This design was run with a modified .lib file in place of the original IHP SG13G2 PDK's. Gate delays, capacitances and power were changed (see the excerpt below), so these are not the results of the original IHP SG13G2. The PDK's .lef, .gds and wire RC files are unchanged.

### src/rtl/serial_rx_pkg.sv
// ----------------------------------------------------------------------------
// serial_rx_pkg : shared constants for the serial receive path
// Revision: 1.0
// ----------------------------------------------------------------------------
`default_nettype none

package serial_rx_pkg;

  localparam int PAR_NONE = 0;
  localparam int PAR_EVEN = 1;
  localparam int PAR_ODD  = 2;

  localparam logic [2:0] S_IDLE   = 3'd0;
  localparam logic [2:0] S_START  = 3'd1;
  localparam logic [2:0] S_DATA   = 3'd2;
  localparam logic [2:0] S_PARITY = 3'd3;
  localparam logic [2:0] S_STOP   = 3'd4;

endpackage

`default_nettype wire

### src/rtl/sync_fifo.sv
// ----------------------------------------------------------------------------
// sync_fifo : single-clock show-ahead FIFO with occupancy count
// Revision: 1.0
// ----------------------------------------------------------------------------
`default_nettype none

module sync_fifo #(
  parameter int WIDTH = 8,
  parameter int AW    = 4
) (
  input  logic             clk_i,
  input  logic             rst_ni,
  input  logic             push_i,
  input  logic [WIDTH-1:0] data_i,
  input  logic             pop_i,
  output logic [WIDTH-1:0] data_o,
  output logic             empty_o,
  output logic             push_ok_o,
  output logic [AW:0]      count_o
);

  localparam int         DEPTH   = 2 ** AW;
  localparam logic [AW:0] c_DEPTH = {1'b1, {AW{1'b0}}};

  logic [WIDTH-1:0] mem_q [DEPTH];
  logic [AW-1:0]    wr_q;
  logic [AW-1:0]    rd_q;
  logic [AW:0]      cnt_q;
  logic             w_full;
  logic             w_pop;
  logic             w_push;

  assign empty_o = (cnt_q == '0);
  assign w_full  = (cnt_q == c_DEPTH);
  assign w_pop   = pop_i & ~empty_o;
  // A pop in the same cycle frees the slot a full FIFO needs for the push.
  assign w_push  = push_i & (~w_full | w_pop);

  assign push_ok_o = w_push;
  assign count_o   = cnt_q;
  assign data_o    = empty_o ? '0 : mem_q[rd_q];

  always_ff @(posedge clk_i or negedge rst_ni) begin
    if (!rst_ni) begin
      wr_q  <= '0;
      rd_q  <= '0;
      cnt_q <= '0;
    end else begin
      if (w_push) wr_q <= wr_q + AW'(1);
      if (w_pop)  rd_q <= rd_q + AW'(1);
      if (w_push && !w_pop)      cnt_q <= cnt_q + 1'b1;
      else if (!w_push && w_pop) cnt_q <= cnt_q - 1'b1;
    end
  end

  always_ff @(posedge clk_i) begin
    if (w_push) mem_q[wr_q] <= data_i;
  end

endmodule

`default_nettype wire

### src/rtl/serial_rx_fifo.sv
// ----------------------------------------------------------------------------
// serial_rx_fifo : parametrised UART receiver feeding a show-ahead FIFO
// Revision: 1.0
// ----------------------------------------------------------------------------
`default_nettype none

module serial_rx_fifo
  import serial_rx_pkg::*;
#(
  parameter int CLKS_PER_BIT = 16,
  parameter int DATA_BITS    = 8,
  parameter int PARITY       = 0,
  parameter int STOP_BITS    = 1,
  parameter int FIFO_AW      = 4
) (
  input  logic                 m_clock,
  input  logic                 p_reset,
  input  logic                 rxd,
  input  logic                 port_read,
  input  logic                 err_clr,
  output logic [DATA_BITS-1:0] data,
  output logic                 rxready,
  output logic                 done,
  output logic [FIFO_AW:0]     count,
  output logic                 frame_err,
  output logic                 parity_err,
  output logic                 overrun
);

  localparam int            CW     = $clog2(CLKS_PER_BIT);
  localparam logic [CW-1:0] c_HALF = CW'(CLKS_PER_BIT / 2 - 1);
  localparam logic [CW-1:0] c_FULL = CW'(CLKS_PER_BIT - 1);
  localparam logic [3:0]    c_LAST = 4'(DATA_BITS - 1);

  generate
    if (CLKS_PER_BIT < 4 || DATA_BITS < 5 || DATA_BITS > 9 || PARITY < 0 || PARITY > 2 ||
        STOP_BITS < 1 || STOP_BITS > 2) begin : g_bad_params
      $error("serial_rx_fifo: unsupported parameter combination");
    end
  endgenerate

  logic                 sync1_q;
  logic                 rxs_q;
  logic [2:0]           state_q, state_d;
  logic [CW-1:0]        baud_q, baud_d;
  logic [3:0]           bit_q, bit_d;
  logic [DATA_BITS-1:0] shift_q, shift_d;
  logic                 done_q;
  logic                 ferr_q, perr_q, ovr_q;
  logic                 w_tick;
  logic                 w_push;
  logic                 w_push_ok;
  logic                 w_ferr;
  logic                 w_perr;
  logic                 w_empty;

  always_ff @(posedge m_clock or negedge p_reset) begin
    if (!p_reset) begin
      sync1_q <= 1'b1;
      rxs_q   <= 1'b1;
    end else begin
      sync1_q <= rxd;
      rxs_q   <= sync1_q;
    end
  end

  assign w_tick = (baud_q == '0);

  always_comb begin
    state_d = state_q;
    baud_d  = baud_q;
    bit_d   = bit_q;
    shift_d = shift_q;
    w_push  = 1'b0;
    w_ferr  = 1'b0;
    w_perr  = 1'b0;
    case (state_q)
      S_IDLE: begin
        if (!rxs_q) begin
          state_d = S_START;
          baud_d  = c_HALF;
          bit_d   = '0;
        end
      end
      S_START: begin
        if (!w_tick) begin
          baud_d = baud_q - 1'b1;
        end else if (rxs_q) begin
          state_d = S_IDLE;
        end else begin
          state_d = S_DATA;
          baud_d  = c_FULL;
        end
      end
      S_DATA: begin
        if (!w_tick) begin
          baud_d = baud_q - 1'b1;
        end else begin
          shift_d = {rxs_q, shift_q[DATA_BITS-1:1]};
          baud_d  = c_FULL;
          bit_d   = bit_q + 4'd1;
          if (bit_q == c_LAST) state_d = (PARITY != PAR_NONE) ? S_PARITY : S_STOP;
        end
      end
      S_PARITY: begin
        if (!w_tick) begin
          baud_d = baud_q - 1'b1;
        end else begin
          w_perr  = rxs_q != ((^shift_q) ^ (PARITY == PAR_ODD));
          state_d = S_STOP;
          baud_d  = c_FULL;
        end
      end
      S_STOP: begin
        // Only the first stop bit is checked; an idle-high line covers the second.
        if (!w_tick) begin
          baud_d = baud_q - 1'b1;
        end else begin
          state_d = S_IDLE;
          w_push  = rxs_q;
          w_ferr  = ~rxs_q;
        end
      end
      default: state_d = S_IDLE;
    endcase
  end

  always_ff @(posedge m_clock or negedge p_reset) begin
    if (!p_reset) begin
      state_q <= S_IDLE;
      baud_q  <= '0;
      bit_q   <= '0;
      shift_q <= '0;
      done_q  <= 1'b0;
      ferr_q  <= 1'b0;
      perr_q  <= 1'b0;
      ovr_q   <= 1'b0;
    end else begin
      state_q <= state_d;
      baud_q  <= baud_d;
      bit_q   <= bit_d;
      shift_q <= shift_d;
      done_q  <= w_push_ok;
      ferr_q  <= w_ferr | (ferr_q & ~err_clr);
      perr_q  <= w_perr | (perr_q & ~err_clr);
      ovr_q   <= (w_push & ~w_push_ok) | (ovr_q & ~err_clr);
    end
  end

  sync_fifo #(
    .WIDTH (DATA_BITS),
    .AW    (FIFO_AW)
  ) u_fifo (
    .clk_i     (m_clock),
    .rst_ni    (p_reset),
    .push_i    (w_push),
    .data_i    (shift_q),
    .pop_i     (port_read),
    .data_o    (data),
    .empty_o   (w_empty),
    .push_ok_o (w_push_ok),
    .count_o   (count)
  );

  assign rxready    = ~w_empty;
  assign done       = done_q;
  assign frame_err  = ferr_q;
  assign parity_err = perr_q;
  assign overrun    = ovr_q;

endmodule

`default_nettype wire

### config.mk
export PLATFORM = ihp-sg13g2
export DESIGN_NAME = serial_rx_fifo
export DESIGN_NICKNAME = d
export VERILOG_FILES = /design/src/rtl/serial_rx_pkg.sv /design/src/rtl/sync_fifo.sv /design/src/rtl/serial_rx_fifo.sv
export SDC_FILE = /design/constraint.sdc
export NUM_CORES = 1
export LEC_CHECK = 0
export BUFFER_PORTS_ARGS = -buffer_cell sg13g2_buf_2
export CAP_MARGIN = 20
export CORE_MARGIN = 24
export CORE_UTILIZATION = 65
export CTS_BUF_LIST = sg13g2_buf_8
export DETAILED_ROUTE_END_ITERATION = 10
export LIB_FILES = /design/modified/sg13g2_stdcell_typ_1p20V_25C.lib
export PLACE_DENSITY_LB_ADDON = 0.2
export REMOVE_ABC_BUFFERS = 1
export SLEW_MARGIN = 20
export SYNTH_ARGS = -nofsm -noshare
export SYNTH_HDL_FRONTEND = slang
export SYNTH_SLANG_ARGS = --single-unit
### constraint.sdc
create_clock -name m_clock -period 3.25 [get_ports m_clock]
set_input_delay 0.1625 -clock m_clock [delete_from_list [all_inputs] [get_ports m_clock]]
set_output_delay 0.1625 -clock m_clock [all_outputs]
set_load 0.03 [all_outputs]
### ihp-sg13g2_excerpts/config.mk
# Some lines of ihp-sg13g2/config.mk
# The design's config.mk overrides what is set with ?=.
export DONT_USE_CELLS += \
sg13g2_lgcp_1 \
sg13g2_sighold \
sg13g2_slgcp_1 \
sg13g2_dfrbp_2
export MIN_ROUTING_LAYER    ?= Metal2
export MAX_ROUTING_LAYER    ?= Metal5
### ihp-sg13g2_excerpts/tech.lef
# Some lines of ihp-sg13g2/lef/sg13g2_tech.lef
LAYER Metal1
  TYPE ROUTING ;
  DIRECTION HORIZONTAL ;
  PITCH 0.42 ;
  WIDTH 0.16 ;
END Metal1
LAYER Metal2
  TYPE ROUTING ;
  DIRECTION VERTICAL ;
  PITCH 0.48 ;
  WIDTH 0.20 ;
END Metal2
LAYER Metal3
  TYPE ROUTING ;
  DIRECTION HORIZONTAL ;
  PITCH 0.42 ;
  WIDTH 0.20 ;
END Metal3
LAYER Metal4
  TYPE ROUTING ;
  DIRECTION VERTICAL ;
  PITCH 0.48 ;
  WIDTH 0.20 ;
END Metal4
LAYER Metal5
  TYPE ROUTING ;
  DIRECTION HORIZONTAL ;
  PITCH 0.42 ;
  WIDTH 0.20 ;
END Metal5
# Some lines of ihp-sg13g2/lef/sg13g2_stdcell.lef
SITE CoreSite
  CLASS CORE ;
  SIZE 0.48 BY 3.78 ;
END CoreSite
### ihp-sg13g2_excerpts/setRC.tcl
# Some lines of ihp-sg13g2/setRC.tcl
# kohm/um and pF/um, for estimates until the routed wires are extracted.
set_layer_rc -layer Metal2 -resistance 2.53519E-03 -capacitance 1.69121E-04
set_layer_rc -layer Metal3 -resistance 1.54329E-03 -capacitance 1.82832E-04
set_layer_rc -layer Metal4 -resistance 6.31424E-04 -capacitance 1.66454E-04
set_layer_rc -layer Metal5 -resistance 6.84051E-04 -capacitance 8.57431E-05
set_wire_rc -signal -resistance 2.07259E-03 -capacitance 1.73072E-04
set_wire_rc -clock -resistance 2.48603E-03 -capacitance 1.44812E-04
### ihp-sg13g2_excerpts/modified/cells.lib
/* modified .lib (not the original values) */
/* Excerpt of the modified library that the flow read. Cells: for some kinds of gate, the type with
   the most instances after synthesis of the first run. It also covers part of the worst setup path
   after layout of the first run. Delay tables are given for some arcs of that path, cut to the rows
   and columns near its slews and loads. Where several tables fit an arc's edges, the slowest sets
   its delay; tables that set no delay on this path are left out. The other tables are samples, cut
   to their first index points. Everything else is left out. */
/* /design/modified/sg13g2_stdcell_typ_1p20V_25C.lib (modified) */
library (sg13g2_stdcell_typ_1p20V_25C) {
  delay_model : table_lookup;
  capacitive_load_unit (1,pf);
  leakage_power_unit : "1pW";
  time_unit : "1ns";
  voltage_unit : "1V";
  nom_voltage : 1.2;
  power_lut_template (POWER_7x7ds1) {
    variable_1 : input_transition_time;
    variable_2 : total_output_net_capacitance;
  }
  lu_table_template (TIMING_DELAY_7x7ds1) {
    variable_1 : input_net_transition;
    variable_2 : total_output_net_capacitance;
  }
  power_lut_template (passive_POWER_7x1ds1) {
    variable_1 : input_transition_time;
  }
  cell (sg13g2_a22oi_1) {
    area : 10.8486;
    cell_leakage_power : 177.747;
    pin (Y) {
      direction : "output";
      function : "!((A1*A2)+(B1*B2))";
      timing () {
        related_pin : "A1";
        timing_sense : negative_unate;
        timing_type : combinational;
        cell_rise (TIMING_DELAY_7x7ds1) {
          index_1 ("0.0186, 0.0966");
          index_2 ("0.001, 0.0234, 0.039");
          values ( \
            "0.0443417, 0.152151, 0.226108", \
            "0.067263, 0.179462, 0.253724" \
          );
        }
      }
    }
    pin (A1) {
      direction : "input";
      capacitance : 0.00341397;
    }
    pin (A2) {
      direction : "input";
      capacitance : 0.00340526;
    }
    pin (B1) {
      direction : "input";
      capacitance : 0.00334166;
    }
    pin (B2) {
      direction : "input";
      capacitance : 0.00331693;
    }
  }
  cell (sg13g2_and2_1) {
    area : 9.072;
    cell_leakage_power : 88.0704;
    pin (X) {
      direction : "output";
      function : "(A*B)";
      timing () {
        related_pin : "A";
        timing_sense : positive_unate;
        timing_type : combinational;
        cell_rise (TIMING_DELAY_7x7ds1) {
          index_1 ("0.0186, 0.0966");
          index_2 ("0.001, 0.0234, 0.039");
          values ( \
            "0.0649715, 0.13238, 0.175209", \
            "0.0965175, 0.16488, 0.207635" \
          );
        }
      }
    }
    pin (A) {
      direction : "input";
      capacitance : 0.00221203;
    }
    pin (B) {
      direction : "input";
      capacitance : 0.00220642;
    }
  }
  cell (sg13g2_buf_1) {
    area : 7.2576;
    cell_leakage_power : 90.4599;
    pin (X) {
      direction : "output";
      function : "A";
      timing () {
        related_pin : "A";
        timing_sense : positive_unate;
        timing_type : combinational;
        cell_fall (TIMING_DELAY_7x7ds1) {
          index_1 ("0.0186, 0.0966");
          index_2 ("0.0234, 0.039, 0.0648");
          values ( \
            "0.0658135, 0.0870921, 0.122102", \
            "0.086703, 0.108022, 0.14306" \
          );
        }
      }
      internal_power () {
        related_pin : "A";
        rise_power (POWER_7x7ds1) {
          index_1 ("0.0186, 0.0966");
          index_2 ("0.001, 0.0234, 0.039");
          values ( \
            "0.00914307, 0.00979907, 0.00978222", \
            "0.00870888, 0.00924658, 0.00936946" \
          );
        }
      }
    }
    pin (A) {
      direction : "input";
      capacitance : 0.00282924;
    }
  }
  cell (sg13g2_dfrbpq_1) {
    area : 48.9888;
    cell_leakage_power : 316.52;
    pin (Q) {
      direction : "output";
      function : "IQ";
      timing () {
        related_pin : "CLK";
        timing_sense : non_unate;
        timing_type : rising_edge;
        cell_fall (TIMING_DELAY_7x7ds1) {
          index_1 ("0.0186, 0.0966, 0.174");
          index_2 ("0.0234, 0.039");
          values ( \
            "0.184024, 0.214483", \
            "0.217231, 0.247811", \
            "0.239454, 0.270001" \
          );
        }
      }
    }
    pin (CLK) {
      direction : "input";
      capacitance : 0.00360058;
      internal_power () {
        rise_power (passive_POWER_7x1ds1) {
          index_1 ("0.0186, 0.0966, 0.174");
          values ( \
            "0.0196633, 0.0189757, 0.0190227" \
          );
        }
      }
    }
    pin (D) {
      direction : "input";
      capacitance : 0.00184551;
    }
    pin (RESET_B) {
      direction : "input";
      capacitance : 0.00661266;
    }
    ff (IQ,IQN) {
      clear : "RESET_B'";
      clocked_on : "CLK";
      next_state : "D";
    }
  }
  cell (sg13g2_inv_1) {
    area : 5.4432;
    cell_leakage_power : 73.0837;
    pin (Y) {
      direction : "output";
      function : "!(A)";
      timing () {
        related_pin : "A";
        timing_sense : negative_unate;
        timing_type : combinational;
        cell_rise (TIMING_DELAY_7x7ds1) {
          index_1 ("0.0186, 0.0966");
          index_2 ("0.001, 0.0234");
          values ( \
            "0.0172743, 0.0713134", \
            "0.0334601, 0.106998" \
          );
        }
      }
    }
    pin (A) {
      direction : "input";
      capacitance : 0.00278143;
    }
  }
  cell (sg13g2_mux2_1) {
    area : 18.144;
    cell_leakage_power : 216.778;
    pin (X) {
      direction : "output";
      function : "(!S*A0)+(S*A1)";
      timing () {
        related_pin : "S";
        timing_sense : negative_unate;
        timing_type : combinational;
        when : "(A0 * !A1)";
        cell_fall (TIMING_DELAY_7x7ds1) {
          index_1 ("0.3294, 0.6408");
          index_2 ("0.001, 0.0234");
          values ( \
            "0.14322, 0.185448", \
            "0.171787, 0.21403" \
          );
        }
      }
      internal_power () {
        related_pin : "S";
        rise_power (POWER_7x7ds1) {
          index_1 ("0.0186, 0.0966");
          index_2 ("0.001, 0.0234, 0.039");
          values ( \
            "0.0136152, 0.0141861, 0.0142273", \
            "0.0134781, 0.0140201, 0.0141077" \
          );
        }
      }
    }
    pin (A0) {
      direction : "input";
      capacitance : 0.00241908;
    }
    pin (A1) {
      direction : "input";
      capacitance : 0.00250961;
    }
    pin (S) {
      direction : "input";
      capacitance : 0.00439377;
    }
  }
  cell (sg13g2_nand2_1) {
    area : 7.2576;
    cell_leakage_power : 53.6221;
    pin (Y) {
      direction : "output";
      function : "!(A*B)";
    }
    pin (A) {
      direction : "input";
      capacitance : 0.00282821;
    }
    pin (B) {
      direction : "input";
      capacitance : 0.00291856;
    }
  }
  cell (sg13g2_nand3_1) {
    area : 9.072;
    pin (Y) {
      direction : "output";
      function : "!(A*B*C)";
      timing () {
        related_pin : "B";
        timing_sense : negative_unate;
        timing_type : combinational;
        cell_fall (TIMING_DELAY_7x7ds1) {
          index_1 ("0.174, 0.3294");
          index_2 ("0.001, 0.0234");
          values ( \
            "0.102223, 0.269888", \
            "0.126715, 0.327039" \
          );
        }
      }
    }
    pin (A) {
      direction : "input";
      capacitance : 0.00282217;
    }
    pin (B) {
      direction : "input";
      capacitance : 0.0029493;
    }
    pin (C) {
      direction : "input";
      capacitance : 0.00291959;
    }
  }
  cell (sg13g2_nor2_1) {
    area : 7.2576;
    cell_leakage_power : 85.4112;
    pin (Y) {
      direction : "output";
      function : "!(A+B)";
    }
    pin (A) {
      direction : "input";
      capacitance : 0.00307109;
    }
    pin (B) {
      direction : "input";
      capacitance : 0.00294825;
    }
  }
  cell (sg13g2_nor4_1) {
    area : 10.8864;
    pin (Y) {
      direction : "output";
      function : "!(A+B+C+D)";
      timing () {
        related_pin : "C";
        timing_sense : negative_unate;
        timing_type : combinational;
        cell_rise (TIMING_DELAY_7x7ds1) {
          index_1 ("0.0186, 0.0966, 0.174");
          index_2 ("0.0234, 0.039, 0.0648");
          values ( \
            "0.222374, 0.334195, 0.518818", \
            "0.238136, 0.350344, 0.535431", \
            "0.253069, 0.365364, 0.550829" \
          );
        }
      }
    }
    pin (A) {
      direction : "input";
      capacitance : 0.00301662;
    }
    pin (B) {
      direction : "input";
      capacitance : 0.00303303;
    }
    pin (C) {
      direction : "input";
      capacitance : 0.00300205;
    }
    pin (D) {
      direction : "input";
      capacitance : 0.00286092;
    }
  }
  cell (sg13g2_nor4_2) {
    area : 21.7728;
    pin (Y) {
      direction : "output";
      function : "!(A+B+C+D)";
      timing () {
        related_pin : "A";
        timing_sense : negative_unate;
        timing_type : combinational;
        cell_rise (TIMING_DELAY_7x7ds1) {
          index_1 ("0.0186, 0.0966, 0.174");
          index_2 ("0.001, 0.0468");
          values ( \
            "0.0678344, 0.23553", \
            "0.0833626, 0.251393", \
            "0.0935215, 0.263309" \
          );
        }
      }
    }
    pin (A) {
      direction : "input";
      capacitance : 0.00581647;
    }
    pin (B) {
      direction : "input";
      capacitance : 0.00577433;
    }
    pin (C) {
      direction : "input";
      capacitance : 0.00572878;
    }
    pin (D) {
      direction : "input";
      capacitance : 0.00558931;
    }
  }
  cell (sg13g2_o21ai_1) {
    area : 9.072;
    cell_leakage_power : 98.7792;
    pin (Y) {
      direction : "output";
      function : "!((A1+A2)*B1)";
      timing () {
        related_pin : "A1";
        timing_sense : negative_unate;
        timing_type : combinational;
        cell_rise (TIMING_DELAY_7x7ds1) {
          index_1 ("0.0186, 0.0966");
          index_2 ("0.001, 0.0234");
          values ( \
            "0.0668415, 0.223627", \
            "0.0953483, 0.256032" \
          );
        }
      }
    }
    pin (A1) {
      direction : "input";
      capacitance : 0.00418072;
    }
    pin (A2) {
      direction : "input";
      capacitance : 0.00414234;
    }
    pin (B1) {
      direction : "input";
      capacitance : 0.00397994;
    }
  }
  cell (sg13g2_or2_1) {
    area : 9.072;
    cell_leakage_power : 102.257;
    pin (X) {
      direction : "output";
      function : "(A+B)";
      timing () {
        related_pin : "B";
        timing_sense : positive_unate;
        timing_type : combinational;
        cell_fall (TIMING_DELAY_7x7ds1) {
          index_1 ("0.0966, 0.174, 0.3294");
          index_2 ("0.001, 0.0234");
          values ( \
            "0.113258, 0.176276", \
            "0.135019, 0.199492", \
            "0.166764, 0.234134" \
          );
        }
      }
    }
    pin (A) {
      direction : "input";
      capacitance : 0.00320937;
    }
    pin (B) {
      direction : "input";
      capacitance : 0.00298626;
    }
  }
  cell (sg13g2_tiehi) {
    area : 7.2576;
    cell_leakage_power : 68.518;
    pin (L_HI) {
      direction : "output";
      function : "1";
    }
  }
  cell (sg13g2_xnor2_1) {
    area : 14.5152;
    cell_leakage_power : 257.092;
    pin (Y) {
      direction : "output";
      function : "!(A^B)";
      timing () {
        related_pin : "A";
        timing_sense : non_unate;
        timing_type : combinational;
        cell_rise (TIMING_DELAY_7x7ds1) {
          index_1 ("0.0186, 0.0966, 0.174");
          index_2 ("0.001, 0.0234");
          values ( \
            "0.0565719, 0.193872", \
            "0.0852153, 0.227326", \
            "0.103009, 0.256222" \
          );
        }
      }
    }
    pin (A) {
      direction : "input";
      capacitance : 0.00562179;
    }
    pin (B) {
      direction : "input";
      capacitance : 0.00508831;
    }
  }
}
(results with the modified .lib)
Use of the excerpt's cells after synthesis of the first run
{ "synth_cells_by_type": {"columns": ["lib_cell", "count", "total_area_um2"], "rows": [
  ["dfrbpq_1", 166, 8132.1],
  ["mux2_1", 136, 2467.6],
  ["buf_1", 49, 355.6],
  ["a22oi_1", 21, 227.8],
  ["xnor2_1", 17, 246.8],
  ["nor2_1", 15, 108.9],
  ["nand2_1", 14, 101.6],
  ["inv_1", 14, 76.2],
  ["o21ai_1", 11, 99.8],
  ["nor4_1", 5, 54.4],
  ["nand3_1", 5, 45.4],
  ["and2_1", 4, 36.3],
  ["or2_1", 3, 27.2],
  ["nor4_2", 2, 43.5],
  ["tiehi", 1, 7.3],
  ["other types (14)", 103, 1934.2],
  ["all cells", 566, 13964.6]
]} }

Worst setup path after layout of the first run, arc by arc
Extracted parasitics: loads include the wires, and delays are computed at the effective capacitance, not at the whole load.
{ "layout_path_start": {"path_kind": "register -> register", "launch_clk_at_ns": 0.1847} }
{ "layout_path_arcs": {"columns": ["lib_cell", "pins", "edge_in_out", "wire_delay_in_ns", "input_slew_ns", "fanout", "load_cap_pF", "arc_delay_ns"], "rows": [
  ["dfrbpq_1", "CLK to Q", "rise to fall", 0.0000, 0.0184, 7, 0.0327, 0.2019],
  ["nor4_2", "A to Y", "fall to rise", 0.0004, 0.0929, 6, 0.0324, 0.1975],
  ["nand3_1", "B to Y", "rise to fall", 0.0005, 0.1946, 3, 0.0132, 0.1991],
  ["or2_1", "B to X", "fall to fall", 0.0002, 0.1540, 4, 0.0179, 0.1777],
  ["buf_1", "A to X", "fall to fall", 0.0002, 0.0710, 8, 0.0393, 0.1013],
  ["nor4_1", "C to Y", "fall to rise", 0.0004, 0.0773, 8, 0.0584, 0.4844],
  ["mux2_1", "S to X", "rise to fall", 0.0016, 0.6080, 1, 0.0048, 0.1760]
]} }
{ "layout_capture": {"t_arrival_ns": 1.7258, "required_ns": 3.3278, "slack_ns": 1.6019} }

(results with the modified .lib)
==> results by group, run 1 <==
Run status
  – Status: finished with violations
  – Violated checks: max-fanout violations

Final layout
  – Fillers: 770
  – Diode count: 0
  – Fin nets: 755
  – Share of post-route cells with drive strength above 1: 9.682%
  – Fin cells: 754
  – Post-Layout Inst Area: 16140 um^2
  – Fin util: 76.74%
  – Synthesis-to-finish area growth: 15.55%

Clocking
  – Bufs on Longest Clock Path: 3
  – Clk slew on worst S/H paths: 20 ps
  – # hold bufs at CTS: 0
  – H-Tree Level Count: 5
  – Clock root buffer: buf_8
  – Postcts setup bufs: 0
  – Resized Gates After CTS: 0
  – CTS Sinks: 166
  – CTS tree: done
  – Total clock buffers created by CTS: 49
  – Later-pin clock latency in the skew report: 180 ps

Timing
  – Fin crit share: 50.71%
  – Setup violators final: 0
  – Max-fanout violation count: 1
  – RSZ-0062 raised after global routing: false
  – Tmin final: 1648 ps
  – Max-slew violation count: 0
  – Relative slew slack: 74.90%
  – Fin. Hold Viols: 0
  – Max Freq: 606.8 MHz
  – Setup TNS: 0 ps
  – Clock skew: 4.856 ps
  – Slew of the pin with the lowest slew margin: 629.3 ps

Power
  – PwrDens: 552.6 nW/um^2
  – VDD IR max: 4551 uV
  – P_leak: 421.3 nW
  – Tot Pwr: 8.918 mW

Worst setup path
  – R2R depth: 6
  – Setup crit start kind: flop
  – WP data required: 3330 ps
  – Critical Path AT: 1730 ps
  – Worst Setup SP: baud_q[1]
  – Crit path max fanout: 8
  – R2r startpoint: baud_q[1]
  – Worst Setup End Kind: flop
  – Kind of critical path: reg2reg

Synthesis
  – Ys Warns: 1
  – Register area share after synthesis: 58.23%
  – Register bit total from synthesis: 166
  – Cell taking the most area after synthesis: dfrbpq_1
  – Synth top area share: 58.23%
  – Cells after Synth: 566
  – Post-Syn Area per Cell: 24.67 um^2
  – Top post-synthesis cells by area: dfrbpq_1 (58%), mux2_1 (18%), mux4_1 (8.7%), buf_1 (2.5%), xnor2_1 (1.8%)
  – Post-Synthesis Cell Area: 13970 um^2
  – Synth cell types: 29

Placed design
  – Placer Congestion: 0.4349
  – Placement Cell Area: 14950 um^2
  – Placed cells: 699
  – Post-DP HPWL: 16.87 mm
  – Port bufs: 22

GRT
  – Vias in the first global route: 5102
  – Initial antenna violation count: 0
  – First-pass GRT wire length: 36.29 mm
  – Largest net degree at the start of global routing: 17
  – Total GRT Usage: 8.287%
  – Grt total ovfl: 0

Floorplanning
  – Die W: 194.6 um
  – Die Area: 37860 um^2
  – Tap Cells: 0
  – Row count: 38
  – Initial Util: 66.41%
  – Vert. Die Dim: 194.6 um
  – IO Pins: 23
  – Core area: 21030 um^2

Routing
  – Via density: 6.321
  – Antenna viol nets, final: 0
  – Average routed wire per standard cell: 30.58 um
  – Via count: 4766
  – Initial DRC count: 284
  – DRC errors left: 0
  – Detailed-router iteration count before antenna repair: 4
  – Total Wirelength: 23.06 mm

Hold path
  – Min-delay worst type: in2reg
  – Hold depth: 2
  – Hold_sp: rxd

Job
  – Maxcap violations: 0
[layout make-up]
class,count,area (um^2),area share (%)
inverter,14,76.20,0.4722
sequential,166,8132,50.39
timing repair buffer,61,482.6,2.991
multi-input combinational,330,5329,33.02
tie,128,929.0,5.757
clock buffer,49,1156,7.162
clock inverter,6,32.66,0.2024
[per-stage QoR]
step	setup slack [ps]	hold slack, ps
3_5_place_dp	1618	162.8
3_3_place_gp	1716	163.4
2_1_floorplan	1753	162.2
6_report	1602	56.00
4_1_cts	1599	39.00
5_1_grt	1501	35.13
[layer usage]
layer / GRT usage (%) / vias up / wire length (um)
Metal1: - / 2447 / -
Metal2: 22.11 / 2212 / 12980
Metal3: 12.00 / 107 / 9394
Metal4: 0.1835 / 0 / 687
Metal5: 0 / - / 0
[worst max-delay path, cell delays in order (launching register included)]
cell and delay, ps:
dfrbpq_1 200, nor4_2 200, nand3_1 200, or2_1 180
buf_1 100, nor4_1 480, mux2_1 180
[worst paths after layout]
check,slack (ps),endpoint
max in group asynchronous,2600,u_fifo.rd_q[3]
hold reg to reg,170,rxs_q
min in group asynchronous,160,bit_q[2]
setup / recovery,1600,u_fifo.mem_q[3][2]
setup reg to reg,1600,u_fifo.mem_q[3][2]
hold / removal,60,sync1_q
[synthesized netlist by cell type]
master and number:
dfrbpq_1 166, mux2_1 136, buf_1 49, mux4_1 32, a21oi_1 21, a22oi_1 21, xnor2_1 17, nor2_1 15
inv_1 14, nand2_1 14, nor3_1 13, o21ai_1 11, nand2b_1 8, nor2b_1 7, nand3_1 5, nor4_1 5
and2_1 4, buf_2 4, nand4_1 4, xor2_1 4, or2_1 3, a21o_1 2, and3_1 2, buf_4 2
nand3b_1 2, nor4_2 2, or3_1 1, or4_1 1, tiehi 1
[flip-flops by register name (all words and copies together), names as in the netlist]
register and cells:
state_q 3, u_fifo.rd_q 4, sync1_q 1, u_fifo.count_o 5, bit_q 4, rxs_q 1
overrun 1, frame_err 1, u_fifo.wr_q 4, u_fifo.mem_q 128, parity_err 1, done 1
baud_q 4, shift_q 8
[report_power, final]
group | switching, mW | internal, mW
clock network | 0.712 | 1.78
registers | 0.0914 | 5.17
logic | 0.374 | 0.786
total | 1.18 | 7.74
[cells in the final DEF, fill, tap and decap left out, types with 5 or more instances in the layout]
cell      synthesis  routed
buf_2             4      22
nand2b_1          8       8
mux2_1          136     136
mux4_1           32      32
a22oi_1          21      21
buf_8             0      49
nor2b_1           7       7
xnor2_1          17      17
nor2_1           15      15
o21ai_1          11      11
nor4_1            5       5
dfrbpq_1        166     166
inv_1            14      20
nand3_1           5       5
buf_1            49      39
tiehi             1     128
nand2_1          14      14
a21oi_1          21      21
nor3_1           13      13
[cells by family (layout without fill, tap and decap cells)]
logic type	count (synthesis)	count (layout)	share of synthesized area (%)
AOI/OAI and AO/OA	55	55	3.892
xor gates and xnor gates	21	21	2.183
buffers and inverters	69	130	3.560
DFF	166	166	58.23
muxes	168	168	26.40
other	1	128	0.05197
and+or+nand+nor	86	86	5.678
Power figures use the tool's default switching activity.
==> run 2: changes to the inputs <==
CORE_UTILIZATION = 62   (was 65)
clock period = 1.7 ns   (was 3.25 ns; I/O delays follow)
(results with the modified .lib)
==> results by group, run 2 (synthesis results as in run 1) <==
Run status
  – Status: finished with violations
  – Violated checks: max-fanout violations

Power
  – P_leak: 485.6 nW
  – PwrDens: 1050 nW/um^2
  – VDD IR max: 12980 uV
  – Tot Pwr: 17.07 mW

Floorplanning
  – Die W: 198.1 um
  – Tap Cells: 0
  – IO Pins: 23
  – Initial Util: 63.26%
  – Row count: 39
  – Die Area: 39240 um^2
  – Vert. Die Dim: 198.1 um
  – Core area: 22080 um^2

Worst setup path
  – R2r startpoint: baud_q[1]
  – WP data required: 1780 ps
  – Crit path max fanout: 8
  – Critical Path AT: 1490 ps
  – Worst Setup End Kind: flop
  – Kind of critical path: reg2reg
  – Reg2Reg Setup Slack: 290 ps
  – Setup crit start kind: flop
  – Crit Reg-Reg Endpoint: u_fifo.mem_q[1][4]
  – R2R depth: 5

Timing
  – Fin crit share: 82.68%
  – Clock skew: 3.583 ps
  – Fin. Hold Viols: 0
  – Slew of the pin with the lowest slew margin: 348.3 ps
  – Relative slew slack: 86.11%
  – RSZ-0062 raised after global routing: false
  – Tmin final: 1406 ps
  – Max-slew violation count: 0
  – Max-fanout violation count: 1
  – Max Freq: 711.4 MHz
  – Setup TNS: 0 ps
  – Setup violators final: 0

Final layout
  – Reg area: 8132 um^2
  – Share of post-route cells with drive strength above 1: 9.753%
  – Diode count: 0
  – Fillers: 859
  – Multi-input logic area: 5329 um^2
  – Fin cells: 769
  – Fin nets: 770
  – Fin util: 73.64%
  – Most common cell after layout, fill and taps aside: dfrbpq_1
  – Synthesis-to-finish area growth: 16.42%
  – Biggest register: u_fifo.mem_q
  – Max reg flops: 128
  – Most frequent cells in the layout: dfrbpq_1 (166), mux2_1 (136), tiehi (128)

GRT
  – Largest net degree at the start of global routing: 17
  – Total GRT Usage: 8.225%
  – Vias in the first global route: 5108
  – Grt total ovfl: 0
  – First-pass GRT wire length: 36.53 mm
  – Initial antenna violation count: 0

Placed design
  – Placed cells: 713
  – Post-DP HPWL: 17.02 mm
  – Port bufs: 22
  – Placer Congestion: 0.4564

Routing
  – Detailed-router iteration count before antenna repair: 4
  – Initial DRC count: 292
  – Via count: 4803
  – DRC errors left: 0
  – Average routed wire per standard cell: 30.16 um
  – Via density: 6.246
  – Total Wirelength: 23.19 mm
  – Antenna viol nets, final: 0

Clocking
  – Total clock buffers created by CTS: 49
  – H-Tree Level Count: 5
  – Clock root buffer: buf_8
  – CTS tree: done
  – Postcts setup bufs: 0
  – Bufs on Longest Clock Path: 3
  – CTS Sinks: 166
  – Clk slew on worst S/H paths: 20 ps
  – Later-pin clock latency in the skew report: 190 ps

Hold path
  – Worst Hold Endpoint: u_fifo.rd_q[1]
  – Hold depth: 3
  – Min-delay worst type: in2reg
  – Hold_sp: port_read

Job
  – Maxcap violations: 0
==> run 2: critical path, cell delays in order (launching register included) <==
cell and delay (ps):
dfrbpq_1 200, or4_1 280, nor4_2 140, nand3b_1 230, or3_1 310, mux2_1 120
==> run 2: how the worst max path moves through the flow <==
stage | start | to | slack, ps | depth (start not counted)
2_1_floorplan | u_fifo.rd_q[0] | u_fifo.rd_q[3] | 200 | 3
3_3_place_gp | baud_q[1] | u_fifo.mem_q[1][5] | 350 | 5
3_5_place_dp | baud_q[1] | u_fifo.mem_q[1][4] | 310 | 5
4_1_cts | baud_q[1] | u_fifo.mem_q[1][4] | 300 | 5
5_1_grt | baud_q[1] | u_fifo.mem_q[1][5] | 170 | 5
6_report | baud_q[1] | u_fifo.mem_q[1][4] | 290 | 5
==> run 2: power by group <==
| part | internal, mW | switching, mW |
|---|---|---|
| sequential | 9.89 | 0.189 |
| combinational | 1.51 | 0.700 |
| clock | 3.40 | 1.38 |
| total | 14.8 | 2.27 |
==> run 2: layer usage <==
| layer | vias to the layer above | GRT usage [%] | routed length [um] |
|---|---|---|---|
| Metal1 | 2472 | - | - |
| Metal2 | 2207 | 21.26 | 12680 |
| Metal3 | 124 | 12.48 | 9812 |
| Metal4 | 0 | 0.1473 | 702 |
| Metal5 | - | 0 | 0 |
==> run 2: cell type report <==
cell class | count | area share [%]
Sequential cell | 166 | 50.02
Tie cell | 128 | 5.714
Multi-Input combinational cell | 330 | 32.78
Timing Repair Buffer | 76 | 3.716
Clock buffer | 49 | 7.109
Clock inverter | 6 | 0.2009
Inverter | 14 | 0.4687
==> run 2: stage by stage <==
stage | worst slack [ps] | hold WS [ps] | instance area, um^2
after floorplan | 203.1 | 129.8 | 14470
after global placement | 345.6 | 163.6 | 15050
after detailed placement | 306.0 | 165.8 | 15050
after CTS | 296.4 | 67.23 | 16260
after global routing | 170.9 | 70.85 | 16260
final | 294.4 | 79.86 | 16260
==> run 2: repair_timing <==
| item | 4_1_cts | 5_1_grt |
|---|---|---|
| endpoints found under the hold margin | 1 | 0 |
| gates resized for setup | 0 | 0 |
| hold buffers | 1 | 0 |
==> run 3: changes to the inputs <==
clock period = 1.35 ns   (was 1.7 ns; I/O delays follow)
(results with the modified .lib)
==> results by group, run 3 (synthesis results as in run 1) <==
GRT
  – Global routing usage on Metal2: 21.80%
  – First-pass GRT wire length: 37.23 mm
  – Largest net degree at the start of global routing: 17
  – Top Usage Layer GRT: Metal2
  – Grt total ovfl: 0
  – Metal4 Use GR: 0.3060%
  – Vias in the first global route: 5251
  – Initial antenna violation count: 0
  – Total GRT Usage: 8.364%
  – GR Util Metal3: 12.43%

Floorplanning
  – IO Pins: 23
  – Core area: 22080 um^2
  – Die Area: 39240 um^2
  – Vert. Die Dim: 198.1 um
  – Tap Cells: 0
  – Row count: 39
  – Die W: 198.1 um
  – Initial Util: 63.26%

Placed design
  – Placer Congestion: 0.4562
  – Placement Cell Area: 15120 um^2
  – Post-DP HPWL: 17.09 mm
  – Port bufs: 22

Timing
  – Clock skew: 7.097 ps
  – Max-fanout violation count: 1
  – Fin. Hold Viols: 0
  – Max Freq: 800.6 MHz
  – Tmin final: 1249 ps
  – Setup violators final: 0
  – Max-slew violation count: 0
  – Relative slew slack: 90.49%
  – Slew of the pin with the lowest slew margin: 238.5 ps
  – Fin crit share: 92.52%
  – RSZ-0062 raised after global routing: false

Clocking
  – Clk slew on worst S/H paths: 20 ps
  – CTS Sinks: 166
  – Later-pin clock latency in the skew report: 190 ps
  – Total clock buffers created by CTS: 49
  – Bufs on Longest Clock Path: 3
  – Clock root buffer: buf_8
  – H-Tree Level Count: 5
  – CTS tree: done

Worst setup path
  – Kind of critical path: reg2reg
  – Crit path max fanout: 8
  – Setup crit start kind: flop
  – Worst Setup End Kind: flop
  – Critical Path AT: 1330 ps
  – WP data required: 1430 ps

Final layout
  – Synthesis-to-finish area growth: 16.98%
  – Reg area: 8132 um^2
  – Share of post-route cells with drive strength above 1: 10.01%
  – Diode count: 0
  – Fillers: 862
  – Multi-input logic area: 5331 um^2
  – Most common cell after layout, fill and taps aside: dfrbpq_1
  – Post-Layout Inst Area: 16340 um^2
  – Most frequent cells in the layout: dfrbpq_1 (166), mux2_1 (136), tiehi (128)
  – Fin nets: 780
  – Max reg flops: 128
  – Biggest register: u_fifo.mem_q

Hold path
  – Min-delay worst type: in2async

Power
  – PwrDens: 1317 nW/um^2
  – Cell Int Power: 18.65 mW
  – Logic pwr share: 13.1%
  – Flop pwr share: 58.9%
  – Tot Pwr: 21.52 mW
  – NetSw: 2.869 mW
  – VDD IR max: 11420 uV
  – Clk network pwr share: 28.0%
  – Sw Share: 13.33%
  – P_leak: 478.3 nW

Routing
  – Detailed-router iteration count before antenna repair: 5
  – Average routed wire per standard cell: 30.36 um
  – Initial DRC count: 306
  – DR WL Metal4: 824 um
  – Via density: 6.284
  – Metal2 WL: 12.98 mm
  – Via count: 4895
  – Antenna viol nets, final: 0
  – Total Wirelength: 23.65 mm
  – DRC errors left: 0
  – Metal3 WL: 9.842 mm

Run status
  – Status: finished with violations
  – Violated checks: max-fanout violations

Job
  – Maxcap violations: 0
run 3: path summary, 6_finish.rpt:
kind	startpoint	endpoint	slack, ps	cells past startpoint
min	p_reset	baud_q[3]	50	1
min in group m_clock	port_read	u_fifo.rd_q[1]	60	3
max reg2reg	baud_q[1]	u_fifo.mem_q[2][6]	100	7
max in group asynchronous	p_reset	shift_q[0]	930	3
min reg2reg	sync1_q	rxs_q	170	0
max	baud_q[1]	u_fifo.mem_q[2][6]	100	7
run 3: final cells by class:
| type | instances | share of cell area [%] |
|---|---|---|
| Tie cell | 128 | 5.686 |
| Clock inverter | 6 | 0.1999 |
| Timing Repair Buffer | 86 | 4.165 |
| Sequential cell | 166 | 49.78 |
| Multi-Input combinational cell | 330 | 32.63 |
| Inverter | 14 | 0.4665 |
| Clock buffer | 49 | 7.075 |
run 3: power by group through the flow:
stage / combinational (mW) / clock (mW) / sequential [mW]
floorplan: 2.17 / 0 / 13.0
global placement: 2.76 / 0 / 12.7
detailed placement: 2.80 / 0 / 12.7
CTS: 2.81 / 6.06 / 12.7
global route: 2.93 / 6.30 / 12.7
finish: 2.81 / 6.03 / 12.7
run 3: what timing repair did:
item                       4_1_cts  5_1_grt
hold buffers                     1        0
gates resized for setup          0        1
setup endpoints to repair        0       11
setup buffers                    0        1
hold endpoints to repair         1        0
run 3: critical path, stage by stage, from the launching register on:
cell and delay, ps:
dfrbpq_1 200, nor4_2 120, nand3_1 150, or2_1 220
buf_1 80, nor4_1 90, buf_1 150, mux2_1 130
run 3: routing by layer:
metal	vias up	share of wire (%)
Metal1	2495	-
Metal2	2280	55
Metal3	120	42
Metal4	0	3.5
Metal5	-	0
run 3: through the flow:
stage	std cells	TNS (ps)	worst slack [ps]	hold slack, ps	util (%)
after global placement	722	0	101.7	149.7	68.49
final	779	0	101.0	47.67	74.00
after CTS	778	0	13.95	36.97	73.95
after floorplan	638	-225.5	-146.9	112.3	-
after global routing	779	0	20.94	26.85	74.00
after detailed placement	722	0	39.15	149.3	68.49
